<file path="src/rtl/cpu_mem_pkg.sv">
// Shared types for the unified-memory port arbiter: FSM states, transaction
// owner and a width helper for the small internal counters.
package cpu_mem_pkg;

  typedef enum logic [2:0] {
    ST_IDLE,
    ST_ACCESS,
    ST_WAIT,
    ST_CAPTURE,
    ST_RESP
  } state_e;

  typedef enum logic [1:0] {
    OWNER_NONE,
    OWNER_IF,
    OWNER_LS
  } owner_e;

  // Bits needed to hold any value in 0..max_val (never less than one bit).
  function automatic int cnt_width(input int max_val);
    return (max_val < 2) ? 1 : $clog2(max_val + 1);
  endfunction

endpackage

</file>
<file path="src/rtl/mem_arb_priority.sv">
// Winner selection between fetch and load/store, with the starvation counter
// that eventually forces a fetch through a continuous load/store stream.
module mem_arb_priority
  import cpu_mem_pkg::*;
#(
  parameter int STARVE_LIMIT = 4
) (
  input  logic i_clk,
  input  logic i_rst_n,
  input  logic i_arb_en,
  input  logic i_if_req,
  input  logic i_ls_req,
  output logic o_grant_if,
  output logic o_grant_ls
);

  localparam int CNT_W = cnt_width(STARVE_LIMIT);
  localparam logic [CNT_W-1:0] LIMIT = CNT_W'(STARVE_LIMIT);

  logic [CNT_W-1:0] r_starve_cnt;
  logic             w_starved;

  assign w_starved  = (r_starve_cnt == LIMIT);
  assign o_grant_if = i_if_req & (~i_ls_req | w_starved);
  assign o_grant_ls = i_ls_req & ~o_grant_if;

  // Only counts load/store wins that actually held back a waiting fetch.
  always_ff @(posedge i_clk or negedge i_rst_n) begin
    if (!i_rst_n) begin
      r_starve_cnt <= '0;
    end else if (i_arb_en) begin
      if (o_grant_if || !i_if_req) begin
        r_starve_cnt <= '0;
      end else if (o_grant_ls && !w_starved) begin
        r_starve_cnt <= r_starve_cnt + 1'b1;
      end
    end
  end

endmodule

</file>
<file path="src/rtl/mem_port_arbiter.sv">
// Shares one single-port memory between instruction fetch and load/store,
// sequencing arbitrate / issue / latency wait / capture / respond per access.
module mem_port_arbiter
  import cpu_mem_pkg::*;
#(
  parameter int ADDR_W       = 32,
  parameter int DATA_W       = 32,
  parameter int MEM_LATENCY  = 1,
  parameter int STARVE_LIMIT = 4
) (
  input  logic              i_clk,
  input  logic              i_rst_n,
  input  logic              i_flush,
  input  logic              i_if_req,
  input  logic [ADDR_W-1:0] i_if_addr,
  output logic              o_if_gnt,
  output logic              o_if_rvalid,
  output logic [DATA_W-1:0] o_if_rdata,
  input  logic              i_ls_req,
  input  logic              i_ls_we,
  input  logic [ADDR_W-1:0] i_ls_addr,
  input  logic [DATA_W-1:0] i_ls_wdata,
  output logic              o_ls_gnt,
  output logic              o_ls_rvalid,
  output logic [DATA_W-1:0] o_ls_rdata,
  output logic              o_mem_en,
  output logic              o_mem_write_en,
  output logic [ADDR_W-1:0] o_mem_addr,
  output logic [DATA_W-1:0] o_mem_wdata,
  input  logic [DATA_W-1:0] i_mem_rdata,
  output logic              o_busy
);

  if (MEM_LATENCY < 1) begin : g_bad_latency
    $error("mem_port_arbiter: MEM_LATENCY must be at least 1");
  end

  localparam int LAT_W = cnt_width(MEM_LATENCY);
  localparam logic [LAT_W-1:0] LAT_LAST = LAT_W'(MEM_LATENCY - 1);

  state_e            r_state, w_state_next;
  owner_e            r_owner, w_owner_next;
  logic              r_cur_we, w_cur_we_next;
  logic [LAT_W-1:0]  r_lat_cnt, w_lat_next;
  logic              r_kill, w_kill_next;

  logic              r_if_gnt, w_if_gnt_next;
  logic              r_if_rvalid, w_if_rvalid_next;
  logic [DATA_W-1:0] r_if_rdata;
  logic              r_ls_gnt, w_ls_gnt_next;
  logic              r_ls_rvalid, w_ls_rvalid_next;
  logic [DATA_W-1:0] r_ls_rdata;
  logic              r_mem_en, w_mem_en_next;
  logic              r_mem_we, w_mem_we_next;
  logic [ADDR_W-1:0] r_mem_addr, w_mem_addr_next;
  logic [DATA_W-1:0] r_mem_wdata, w_mem_wdata_next;

  logic              w_arb_en;
  logic              w_if_req_eff;
  logic              w_grant_if;
  logic              w_grant_ls;
  logic              w_cap_if;
  logic              w_cap_ls;
  logic              w_fetch_inflight;

  // A flush at an arbitration point hides the fetch request for that cycle.
  assign w_arb_en     = (r_state == ST_IDLE) || (r_state == ST_RESP);
  assign w_if_req_eff = i_if_req & ~i_flush;

  mem_arb_priority #(
    .STARVE_LIMIT (STARVE_LIMIT)
  ) u_priority (
    .i_clk      (i_clk),
    .i_rst_n    (i_rst_n),
    .i_arb_en   (w_arb_en),
    .i_if_req   (w_if_req_eff),
    .i_ls_req   (i_ls_req),
    .o_grant_if (w_grant_if),
    .o_grant_ls (w_grant_ls)
  );

  assign w_fetch_inflight = (r_owner == OWNER_IF) &&
                            ((r_state == ST_ACCESS) || (r_state == ST_WAIT) ||
                             (r_state == ST_CAPTURE));

  always_comb begin
    w_state_next     = r_state;
    w_owner_next     = r_owner;
    w_cur_we_next    = r_cur_we;
    w_lat_next       = r_lat_cnt;
    w_kill_next      = r_kill;
    w_if_gnt_next    = 1'b0;
    w_if_rvalid_next = 1'b0;
    w_ls_gnt_next    = 1'b0;
    w_ls_rvalid_next = 1'b0;
    w_mem_en_next    = 1'b0;
    w_mem_we_next    = 1'b0;
    w_mem_addr_next  = r_mem_addr;
    w_mem_wdata_next = r_mem_wdata;
    w_cap_if         = 1'b0;
    w_cap_ls         = 1'b0;

    case (r_state)
      ST_IDLE, ST_RESP: begin
        w_state_next  = ST_IDLE;
        w_owner_next  = OWNER_NONE;
        w_cur_we_next = 1'b0;
        w_kill_next   = 1'b0;
        if (w_grant_ls) begin
          w_state_next     = ST_ACCESS;
          w_owner_next     = OWNER_LS;
          w_cur_we_next    = i_ls_we;
          w_ls_gnt_next    = 1'b1;
          w_mem_en_next    = 1'b1;
          w_mem_we_next    = i_ls_we;
          w_mem_addr_next  = i_ls_addr;
          w_mem_wdata_next = i_ls_wdata;
        end else if (w_grant_if) begin
          w_state_next    = ST_ACCESS;
          w_owner_next    = OWNER_IF;
          w_if_gnt_next   = 1'b1;
          w_mem_en_next   = 1'b1;
          w_mem_addr_next = i_if_addr;
        end
      end

      ST_ACCESS: begin
        if (MEM_LATENCY > 1) begin
          w_state_next = ST_WAIT;
          w_lat_next   = LAT_W'(1);
        end else begin
          w_state_next = ST_CAPTURE;
        end
      end

      ST_WAIT: begin
        if (r_lat_cnt == LAT_LAST) begin
          w_state_next = ST_CAPTURE;
        end else begin
          w_lat_next = r_lat_cnt + 1'b1;
        end
      end

      // A flush arriving in this very cycle must also suppress the response.
      ST_CAPTURE: begin
        w_state_next     = ST_RESP;
        w_cap_if         = (r_owner == OWNER_IF);
        w_cap_ls         = (r_owner == OWNER_LS) && !r_cur_we;
        w_if_rvalid_next = (r_owner == OWNER_IF) && !r_kill && !i_flush;
        w_ls_rvalid_next = (r_owner == OWNER_LS);
      end

      default: begin
        w_state_next = ST_IDLE;
        w_owner_next = OWNER_NONE;
      end
    endcase

    if (i_flush && w_fetch_inflight) begin
      w_kill_next = 1'b1;
    end
  end

  always_ff @(posedge i_clk or negedge i_rst_n) begin
    if (!i_rst_n) begin
      r_state     <= ST_IDLE;
      r_owner     <= OWNER_NONE;
      r_cur_we    <= 1'b0;
      r_lat_cnt   <= '0;
      r_kill      <= 1'b0;
      r_if_gnt    <= 1'b0;
      r_if_rvalid <= 1'b0;
      r_if_rdata  <= '0;
      r_ls_gnt    <= 1'b0;
      r_ls_rvalid <= 1'b0;
      r_ls_rdata  <= '0;
      r_mem_en    <= 1'b0;
      r_mem_we    <= 1'b0;
      r_mem_addr  <= '0;
      r_mem_wdata <= '0;
    end else begin
      r_state     <= w_state_next;
      r_owner     <= w_owner_next;
      r_cur_we    <= w_cur_we_next;
      r_lat_cnt   <= w_lat_next;
      r_kill      <= w_kill_next;
      r_if_gnt    <= w_if_gnt_next;
      r_if_rvalid <= w_if_rvalid_next;
      r_ls_gnt    <= w_ls_gnt_next;
      r_ls_rvalid <= w_ls_rvalid_next;
      r_mem_en    <= w_mem_en_next;
      r_mem_we    <= w_mem_we_next;
      r_mem_addr  <= w_mem_addr_next;
      r_mem_wdata <= w_mem_wdata_next;
      if (w_cap_if) begin
        r_if_rdata <= i_mem_rdata;
      end
      if (w_cap_ls) begin
        r_ls_rdata <= i_mem_rdata;
      end
    end
  end

  assign o_if_gnt       = r_if_gnt;
  assign o_if_rvalid    = r_if_rvalid;
  assign o_if_rdata     = r_if_rdata;
  assign o_ls_gnt       = r_ls_gnt;
  assign o_ls_rvalid    = r_ls_rvalid;
  assign o_ls_rdata     = r_ls_rdata;
  assign o_mem_en       = r_mem_en;
  assign o_mem_write_en = r_mem_we;
  assign o_mem_addr     = r_mem_addr;
  assign o_mem_wdata    = r_mem_wdata;
  assign o_busy         = (r_state != ST_IDLE);

endmodule

</file>
<file path="config.mk">
export PLATFORM = ihp-sg13g2
export DESIGN_NAME = mem_port_arbiter
export DESIGN_NICKNAME = d
export VERILOG_FILES = /design/src/rtl/cpu_mem_pkg.sv /design/src/rtl/mem_arb_priority.sv /design/src/rtl/mem_port_arbiter.sv
export SDC_FILE = /design/constraint.sdc
export NUM_CORES = 1
export LEC_CHECK = 0
export ABC_AREA = 1
export BUFFER_PORTS_ARGS = -buffer_cell sg13g2_buf_4
export CAP_MARGIN = 25
export CORE_MARGIN = 20
export CORE_UTILIZATION = 45
export CTS_CLUSTER_SIZE = 7
export DETAILED_ROUTE_END_ITERATION = 10
export MAX_ROUTING_LAYER = Metal4
export PLACE_DENSITY = 0.78
export SLEW_MARGIN = 20
export SYNTH_ARGS = -nofsm -noshare
export SYNTH_HDL_FRONTEND = slang
export SYNTH_SLANG_ARGS = --single-unit
</file>
<file path="constraint.sdc">
create_clock -name i_clk -period 0.85 [get_ports i_clk]
set_input_delay 0.17 -clock i_clk [delete_from_list [all_inputs] [get_ports i_clk]]
set_output_delay 0.17 -clock i_clk [all_outputs]
set_load 0.01 [all_outputs]
</file>
==> results.py, run 1 <==
metrics = {
    "job": {
        "maxCapViolCount": 0,
    },
    "cts": {
        "root_buffer": "buf_8",
        "clk_path_buf_depth": 3,
        "insertion_delay_ns": 0.37,
        "cts_htree_levels": 5,
        "cts_sinks": 144,
        "cts_tree": "built",
        "cts_made_buffers": 49,
        "clkTransAtPathRegs_ns": 0.03,
    },
    "die": {
        "die_h_um": 198,
        "core.rowCount": 41,
        "fp.dieArea_um2": 39100,
        "io_pins": 269,
        "die_w_um": 198,
        "initial_core_util": 0.459,
        "core_region_area_um2": 24400,
        "taps": 0,
    },
    "logic_synthesis": {
        "synth-compound-area-share": 0.0848,
        "synth_seq_cells": 144,
        "muxShareOfSynthArea": 0,
        "syn_inst": 679,
        "synth_nets": 813,
        "synthSimpleGateAreaFrac": 0.198,
        "synth_comb_area_leader": "simple AND/OR/NAND/NOR gates",
        "yosys_warnings": 1,
        "synth_area_um2": 11200,
        "yosys.cell_types.count": 19,
        "synth_xor_area_frac": 0.00259,
        "ys_seq_area_frac": 0.630,
        "syn_area_per_cell_um2": 16.5,
    },
    "timing": {
        "fin_skew_ns": 0.0110,
        "period_share": 1.36,
        "hold_viol": 0,
        "max_freq_ghz": 0.862,
        "setup_ws_ns": -0.310,
        "tightest_slew_ns": 0.190,
        "min_period_ns": 1.16,
        "drv_fanout": 1,
        "setup_viol": 138,
        "slew_viol_final": 0,
        "slew-limit-headroom": 0.924,
        "grt_setup_unrepaired": "yes",
    },
    "global_routing": {
        "first_global_vias": 6404,
        "antenna_found_initial": 0,
        "grt_usage": 0.154,
        "grt_first_pass_wirelength_mm": 49.0,
        "grt_max_degree": 17,
        "grt_remaining_overflow": 0,
    },
    "setup_path": {
        "cp-end-kind": "register",
        "critPathKind": "register to register",
        "cp.required_ns": 1.07,
        "path_delay_family": "buffers and inverters",
        "path_buf_inv": 5,
        "path_cells": "nor2_2, buf_2, buf_1, buf_2, nand2_2, buf_8, buf_16, o21ai_1",
        "cp_slowest_cell": "dfrbpq_2",
        "crit_path_frequent_cell": "buf_2",
        "worst-path-max-fanout": 8,
        "cp-start-kind": "register",
        "arrival_ns": 1.37,
        "critical_path.max_stage_delay_ns": 0.19,
    },
    "drt": {
        "metal2_length_mm": 22.2,
        "remaining_drc_errors": 0,
        "drtAntennaViolNets": 0,
        "metal4_length_mm": 2.53,
        "avgViaCountPerCell": 5.65,
        "wire_per_inst_um": 32.5,
        "vias": 6852,
        "drtIter0Drc": 442,
        "metal3WireLength_mm": 14.7,
        "dr.pass1.iters": 4,
        "wirelength_mm": 39.4,
    },
    "outcome": {
        "violations": "fanout limit, setup timing",
        "run_status": "finished with violations",
    },
    "layout": {
        "final_area_um2": 20900,
        "layout.nets": 1332,
        "post-route-util": 0.858,
        "area_delta_synth_final_pct": 87.0,
        "drive_above_1_share": 0.455,
        "antennaDiodeCount": 0,
    },
    "power": {
        "p_leak_nw": 519,
        "p_per_area_nw_per_um2": 1760,
        "peakVddDrop_mv": 25.5,
    },
    "placed_design": {
        "io_buffers": 268,
        "finalWeightedCongestion": 0.743,
        "placed_cell_area_um2": 16100,
        "dpl.hpwl_mm": 22.7,
    },
    "hold_path": {
        "worstHoldPathType": "input port to register",
    },
}
## synth_stat cells
master,number,share of area
nor2b_1,1,0.00081
buf_8,1,0.0021
inv_2,1,0.00065
inv_1,108,0.053
nand2_2,1,0.00097
nor3_1,2,0.0016
nand3_1,35,0.028
nand2_1,198,0.13
buf_2,23,0.019
nor4_2,1,0.0019
nor2_1,10,0.0065
o21ai_1,101,0.082
buf_4,5,0.0065
xnor2_1,2,0.0026
dfrbpq_1,144,0.63
nand2b_1,36,0.029
a21oi_2,1,0.0013
buf_1,7,0.0045
a21oi_1,2,0.0016
## placed cells by master, fill, tap and decap left out, drive strengths merged
cell type      n
dlygate4sd3   58
nand2        199
nand2b        36
nor3           2
a21oi          3
dfrbpq       144
nor4           1
nand3         35
nor2          10
inv          125
nor2b          1
xnor2          2
o21ai        101
buf          495
## what timing repair did
action | CTS | global route
setup endpoints to repair | 187 | 265
hold endpoints to repair | 79 | 0
gates resized for setup | 72 | 241
pin swaps | 2 | 17
gates cloned | 0 | 0
hold buffers | 58 | 0
setup buffers | 3 | 61
## tightest hold or removal path, delay by kind of cell
kind	cells	cell delay, ns
buffers and inverters	2	0.11
AO/OA/AOI/OAI	1	0.07
## worst paths after layout
kind                       slack (ns)  cells past startpoint                         end                 start
hold / removal                   0.02                      3  o_if_rdata[19]$_DFFE_PN0P_       i_mem_rdata[19]
min in group asynchronous        0.06                      1  o_mem_addr[12]$_DFFE_PN0P_               i_rst_n
setup / recovery                -0.31                      8  o_mem_wdata[6]$_DFFE_PN0P_  r_state[1]$_DFF_PN0_
hold reg to reg                  0.26                      1       o_if_rvalid$_DFF_PN0_    r_kill$_DFFE_PN0P_
max in group asynchronous        0.28                      4   o_ls_rdata[0]$_DFFE_PN0P_               i_rst_n
setup reg to reg                -0.31                      8  o_mem_wdata[6]$_DFFE_PN0P_  r_state[1]$_DFF_PN0_
## cell families after synthesis
group           Yosys count
compound gates          104
xor+xnor                  2
buf+inv                 145
flops                   144
simple gates            284
## registers in the layout (all words and copies together) (netlist names)
signal	count
o_mem_addr	32
o_ls_rvalid	1
o_mem_write_en	1
o_mem_wdata	32
o_ls_rdata	32
r_cur_we	1
r_kill	1
o_if_rvalid	1
r_state	3
o_if_gnt	1
o_mem_en	1
u_priority.r_starve_cnt	3
o_if_rdata	32
r_owner	2
o_ls_gnt	1
## final cells by class
class / count / area, um2
clock inverter: 16 / 87.1
inverter: 109 / 615
sequential: 144 / 7290
fill: 692 / 3460
timing repair buffer: 504 / 8180
multi-input combinational: 390 / 3260
clock buffer: 49 / 1500
## power by group
part / internal (W) / switching (W)
combinational: 0.00791 / 0.00483
sequential: 0.0140 / 0.00176
clock: 0.00563 / 0.00266
total: 0.0275 / 0.00924
## stage by stage
| step | hold WS, ns | setup TNS, ns | power (W) | setup WS (ns) | instances |
|---|---|---|---|---|---|
| 2_1_floorplan | 0.229 | -1.29 | 0.0175 | -0.0220 | 679 |
| 6_report | 0.0216 | -21.28 | 0.0368 | -0.310 | 1212 |
| 3_5_place_dp | 0.256 | -19.41 | 0.0228 | -0.183 | 1027 |
| 3_3_place_gp | 0.247 | -14.07 | 0.0226 | -0.143 | 1026 |
| 5_1_grt | 0.00610 | -32.44 | 0.0379 | -0.391 | 1212 |
| 4_1_cts | 0.000845 | -12.33 | 0.0319 | -0.266 | 1153 |
## routing by layer
| layer | part of all wire | GRT usage | up-vias |
|---|---|---|---|
| Metal1 | - | - | 3264 |
| Metal3 | 0.37 | 0.156 | 332 |
| Metal5 | 0 | - | - |
| Metal2 | 0.56 | 0.300 | 3256 |
| Metal4 | 0.064 | 0.00536 | 0 |
(Power assumes the default switching activity.)
==> run 2, diff against run 1 <==
--- a/config.mk
+++ b/config.mk
@@ -8,12 +8,14 @@
 export ABC_AREA = 1
 export BUFFER_PORTS_ARGS = -buffer_cell sg13g2_buf_4
 export CAP_MARGIN = 25
+export CELL_PAD_IN_SITES_DETAIL_PLACEMENT = 1
+export CELL_PAD_IN_SITES_GLOBAL_PLACEMENT = 2
 export CORE_MARGIN = 20
-export CORE_UTILIZATION = 45
+export CORE_UTILIZATION = 28
 export CTS_CLUSTER_SIZE = 7
 export DETAILED_ROUTE_END_ITERATION = 10
 export MAX_ROUTING_LAYER = Metal4
-export PLACE_DENSITY = 0.78
+export PLACE_DENSITY = 0.79
 export SLEW_MARGIN = 20
 export SYNTH_ARGS = -nofsm -noshare
 export SYNTH_HDL_FRONTEND = slang
==> results.py, run 2 (same netlist as run 1, synthesis figures left out) <==
metrics = {
    "drt": {
        "drtIter0Drc": 294,
        "drtAntennaViolNets": 0,
        "dr.pass1.iters": 4,
        "vias": 6584,
        "wire_per_inst_um": 32.1,
        "avgViaCountPerCell": 5.10,
        "remaining_drc_errors": 0,
        "wirelength_mm": 41.4,
    },
    "timing": {
        "drv_fanout": 1,
        "holdWs_ns": 0.0358,
        "fin_skew_ns": 0.00928,
        "setup_ws_ns": -0.222,
        "slew-limit-headroom": 0.917,
        "min_period_ns": 1.07,
        "period_share": 1.26,
        "max_freq_ghz": 0.933,
        "tightest_slew_ns": 0.207,
        "setup_viol": 136,
        "grt_setup_unrepaired": "yes",
        "slew_viol_final": 0,
        "hold_viol": 0,
    },
    "layout": {
        "antennaDiodeCount": 0,
        "final_area_um2": 23300,
        "area_delta_synth_final_pct": 108,
        "layout_commonest_cell": "buf_8",
        "layout.nets": 1410,
        "final_cell_mix": "206 x buf_8, 149 x buf_1, 144 x buf_4, 136 x dfrbpq_2, 119 x inv_1",
        "drive_above_1_share": 0.508,
        "post-route-util": 0.593,
    },
    "setup_path": {
        "worst-path-max-fanout": 7,
        "rr_startpoint": "r_state[1]$_DFF_PN0_",
        "crit_cells": 10,
        "path_buf_inv": 6,
        "reg2reg_to": "o_mem_addr[26]$_DFFE_PN0P_",
        "path_cells": "nor2_2, buf_2, buf_8, inv_4, a21oi_2, buf_2, buf_8, buf_16, nand3_1, nand2_2",
        "path_delay_family": "buffers and inverters",
        "cp.required_ns": 1.10,
        "critical_path.max_stage_delay_ns": 0.19,
        "cp-end-kind": "register",
        "r2r_cells": 10,
        "cp_slowest_cell": "dfrbpq_2",
        "cp-start-kind": "register",
        "critPathKind": "register to register",
        "ff2ff_setup_slack_ns": -0.22,
        "arrival_ns": 1.32,
    },
    "global_routing": {
        "first_global_vias": 6954,
        "grt_usage": 0.116,
        "antenna_found_initial": 0,
        "grt_remaining_overflow": 0,
        "grt_max_degree": 17,
        "grt_first_pass_wirelength_mm": 54.5,
    },
    "power": {
        "peakVddDrop_mv": 50.7,
        "p_leak_nw": 1180,
        "p_per_area_nw_per_um2": 1670,
    },
    "hold_path": {
        "worstHoldPathType": "input port to register",
        "min_path_cells": 4,
        "min-delay-start": "i_if_addr[30]",
        "min_to": "o_mem_addr[30]$_DFFE_PN0P_",
    },
    "cts": {
        "cts_sinks": 144,
        "cts_tree": "built",
        "cts_made_buffers": 49,
        "clk_path_buf_depth": 3,
        "clkTransAtPathRegs_ns": 0.03,
        "insertion_delay_ns": 0.37,
        "root_buffer": "buf_8",
        "cts_htree_levels": 5,
    },
    "placed_design": {
        "dpl.hpwl_mm": 25.6,
        "placed_cell_area_um2": 16300,
        "io_buffers": 268,
        "finalWeightedCongestion": 0.731,
        "place_ws_ns": -0.391,
    },
    "die": {
        "fp.dieArea_um2": 57600,
        "die_h_um": 240,
        "core_region_area_um2": 39200,
        "core.rowCount": 52,
        "die_w_um": 240,
        "taps": 0,
        "io_pins": 269,
        "initial_core_util": 0.285,
    },
    "outcome": {
        "violations": "fanout limit, setup timing",
        "run_status": "finished with violations",
    },
    "job": {
        "maxCapViolCount": 0,
    },
}
-- run 2: cell types whose count changed in the layout (fill, tap and decap cells not counted), sizes merged --
cell | previous run | this run
buf | 495 | 566
dlygate4sd3 | 58 | 65
-- run 2: timing repair --
item | in CTS | in global routing
setup buffers | 47 | 90
hold buffers | 65 | 0
endpoints found under the hold margin | 94 | 0
setup endpoints to repair | 239 | 269
pin swaps | 22 | 75
resized for setup | 226 | 269
-- run 2: worst max-delay path by stage --
stage                             endpoint  slack, ns            startpoint
3_5_place_dp    o_if_rdata[22]$_DFFE_PN0P_      -0.39  r_state[0]$_DFF_PN0_
4_1_cts                             o_busy      -0.21  r_state[0]$_DFF_PN0_
2_1_floorplan  o_mem_wdata[10]$_DFFE_PN0P_      -0.02               i_flush
6_report        o_mem_addr[26]$_DFFE_PN0P_      -0.22  r_state[1]$_DFF_PN0_
3_3_place_gp     o_mem_addr[6]$_DFFE_PN0P_      -0.32               i_flush
5_1_grt         o_if_rdata[12]$_DFFE_PN0P_      -0.30  r_state[0]$_DFF_PN0_
-- run 2: area by class of cell --
class | count | area (um2)
fill | 2379 | 16000
multi-input combinational | 390 | 3540
clock buffer | 49 | 1500
timing repair buffer | 582 | 10200
clock inverter | 16 | 87.1
sequential | 144 | 7300
inverter | 109 | 635
-- run 2: per-stage QoR --
step | TNS (ns) | std cells | power, W
2_1_floorplan | -1.29 | 679 | 0.0175
3_3_place_gp | -28.54 | 1032 | 0.0230
3_5_place_dp | -31.38 | 1033 | 0.0232
4_1_cts | -15.30 | 1210 | 0.0343
5_1_grt | -26.66 | 1290 | 0.0405
6_report | -15.46 | 1290 | 0.0389
-- run 2: report_power, final --
| part | total [W] | internal (W) | switching (W) |
|---|---|---|---|
| sequential | 0.0157 | 0.0140 | 0.00171 |
| clock | 0.00829 | 0.00564 | 0.00265 |
| combinational | 0.0149 | 0.00955 | 0.00536 |
| total | 0.0389 | 0.0292 | 0.00972 |
-- run 2: worst register-to-register path, stage delays in order (launching register included) --
cell	delay, ns
dfrbpq_2	0.19
nor2_2	0.07
buf_2	0.09
buf_8	0.07
inv_4	0.03
a21oi_2	0.10
buf_2	0.11
buf_8	0.08
buf_16	0.07
nand3_1	0.10
nand2_2	0.06
-- run 2: routing by layer --
metal	wire length, um	GRT usage	vias up
Metal2	24200	0.216	3100
Metal3	17000	0.128	66
Metal4	293	0	0
Metal1	-	-	3418
Metal5	0	-	-
==> run 3, diff against run 2 <==
--- a/config.mk
+++ b/config.mk
@@ -10,6 +10,7 @@
 export CAP_MARGIN = 25
 export CELL_PAD_IN_SITES_DETAIL_PLACEMENT = 1
 export CELL_PAD_IN_SITES_GLOBAL_PLACEMENT = 2
+export CORE_ASPECT_RATIO = 1.2
 export CORE_MARGIN = 20
 export CORE_UTILIZATION = 28
 export CTS_CLUSTER_SIZE = 7
==> results.py, run 3 (same netlist as run 1, synthesis figures left out) <==
metrics = {
    "outcome": {
        "run_status": "finished with violations",
        "violations": "fanout limit, setup timing",
    },
    "setup_path": {
        "path_buf_inv": 2,
        "worst-path-max-fanout": 2,
        "cp-start-kind": "register",
        "r2r_cells": 6,
        "critical_path.max_stage_delay_ns": 0.19,
        "crit_cells": 4,
        "cp-end-kind": "output port",
        "cp.required_ns": 0.68,
        "arrival_ns": 0.89,
        "cp_slowest_cell": "dfrbpq_2",
        "path_cells": "nor2_2, buf_2, nand2b_1, buf_4",
        "path_delay_family": "flip-flops",
        "critPathKind": "register to output port",
    },
    "drt": {
        "drtIter0Drc": 332,
        "avgViaCountPerCell": 5.19,
        "wirelength_mm": 40.4,
        "dr.pass1.iters": 4,
        "wire_per_inst_um": 32.3,
        "vias": 6504,
        "drtAntennaViolNets": 0,
        "remaining_drc_errors": 0,
    },
    "job": {
        "maxCapViolCount": 0,
    },
    "die": {
        "initial_core_util": 0.286,
        "taps": 0,
        "io_pins": 269,
        "fp.dieArea_um2": 57700,
        "die_h_um": 259,
        "core.rowCount": 57,
        "die_w_um": 223,
        "core_region_area_um2": 39200,
    },
    "timing": {
        "slew-limit-headroom": 0.897,
        "hold_viol": 0,
        "fin_skew_ns": 0.0141,
        "min_period_ns": 1.06,
        "max_freq_ghz": 0.947,
        "slew_viol_final": 0,
        "setup_viol": 138,
        "period_share": 1.24,
        "setup_ws_ns": -0.206,
        "grt_setup_unrepaired": "yes",
        "tightest_slew_ns": 0.258,
        "drv_fanout": 1,
    },
    "global_routing": {
        "grt_first_pass_wirelength_mm": 53.0,
        "grt_max_degree": 17,
        "metal4_usage": 0.00123,
        "grt_remaining_overflow": 0,
        "first_global_vias": 6809,
        "top_usage_layer": "Metal2",
        "grt_util_metal2": 0.219,
        "metal3_usage": 0.122,
        "grt_usage": 0.115,
        "antenna_found_initial": 0,
    },
    "layout": {
        "fill_cells": 2417,
        "drive_above_1_share": 0.467,
        "layout_commonest_cell": "buf_8",
        "layout.nets": 1372,
        "final_area_um2": 22000,
        "final_cell_mix": "211 x buf_8, 176 x nand2_1, 150 x buf_4, 137 x dfrbpq_2, 123 x inv_1",
        "area_delta_synth_final_pct": 96.9,
        "antennaDiodeCount": 0,
    },
    "cts": {
        "cts_made_buffers": 49,
        "cts_sinks": 144,
        "cts_tree": "built",
        "cts_htree_levels": 5,
        "clkTransAtPathRegs_ns": 0.03,
        "insertion_delay_ns": 0.37,
        "clk_path_buf_depth": 3,
        "root_buffer": "buf_8",
    },
    "placed_design": {
        "dpl.hpwl_mm": 25.8,
        "place_ws_ns": -0.247,
        "io_buffers": 268,
        "placed_cell_area_um2": 16200,
        "finalWeightedCongestion": 0.693,
    },
    "power": {
        "p_per_area_nw_per_um2": 1700,
        "switching_share": 0.246,
        "peakVddDrop_mv": 33.0,
        "p_sw_w": 0.00918,
        "internal_power_w": 0.0282,
        "seqPwrFrac": 0.420,
        "p_clk_frac": 0.221,
        "combPwrFrac": 0.358,
        "p_leak_nw": 1230,
        "finalPower_w": 0.0374,
    },
    "hold_path": {
        "min_path_cells": 3,
        "worstHoldPathType": "input port to register",
    },
}
## run 3: layer usage
layer	vias to the layer above	part of all wire	wire length (um)
Metal5	-	0	0
Metal4	0	0.018	729
Metal3	94	0.39	15800
Metal2	3068	0.59	23900
Metal1	3342	-	-
## run 3: repair_timing
action / CTS / global route
hold endpoints to repair: 93 / 0
setup buffers: 35 / 73
hold buffers: 64 / 0
pin swaps: 18 / 19
setup endpoints to repair: 219 / 272
resized for setup: 199 / 189
## run 3: per-stage QoR
stage          hold slack [ns]  setup TNS, ns  instances   util
6_report                0.0247         -18.00       1252  0.562
3_5_place_dp             0.250         -22.09       1019  0.414
3_3_place_gp             0.241         -17.35       1016  0.414
4_1_cts               0.000862         -13.84       1182  0.520
5_1_grt               -0.00788         -27.74       1252  0.562
2_1_floorplan            0.229          -1.29        679      -
## run 3: cell type report
| class | count | area, um2 | share of cell area |
|---|---|---|---|
| Clock buffer | 49 | 1500 | 0.0682 |
| Clock inverter | 16 | 87.1 | 0.00395 |
| Timing Repair Buffer | 544 | 9240 | 0.419 |
| Multi-Input combinational cell | 390 | 3310 | 0.150 |
| Inverter | 109 | 601 | 0.0272 |
| Sequential cell | 144 | 7300 | 0.331 |
## run 3: power by group through the flow
stage                     Combinational [W]  Clock, W  Sequential [W]
after floorplan                     0.00265         0          0.0149
after global placement              0.00850         0          0.0145
after detailed placement            0.00864         0          0.0146
after CTS                            0.0105   0.00829          0.0151
after global routing                 0.0143   0.00874          0.0159
final                                0.0134   0.00826          0.0157
## run 3: worst paths after layout
path / end / startpoint / slack (ns)
setup / recovery: o_busy / r_state[0]$_DFF_PN0_ / -0.21
hold / removal: o_if_rvalid$_DFF_PN0_ / i_flush / 0.02
max in group asynchronous: o_if_rdata[30]$_DFFE_PN0P_ / i_rst_n / 0.32
hold reg to reg: o_if_rvalid$_DFF_PN0_ / r_kill$_DFFE_PN0P_ / 0.25
min in group asynchronous: o_if_rdata[7]$_DFFE_PN0P_ / i_rst_n / 0.05
setup reg to reg: o_ls_rdata[15]$_DFFE_PN0P_ / r_state[1]$_DFF_PN0_ / -0.20
## run 3: tightest hold or removal path, cell delays in order
cell and delay, ns:
buf_4 0.07, buf_1 0.08, nor3_1 0.04
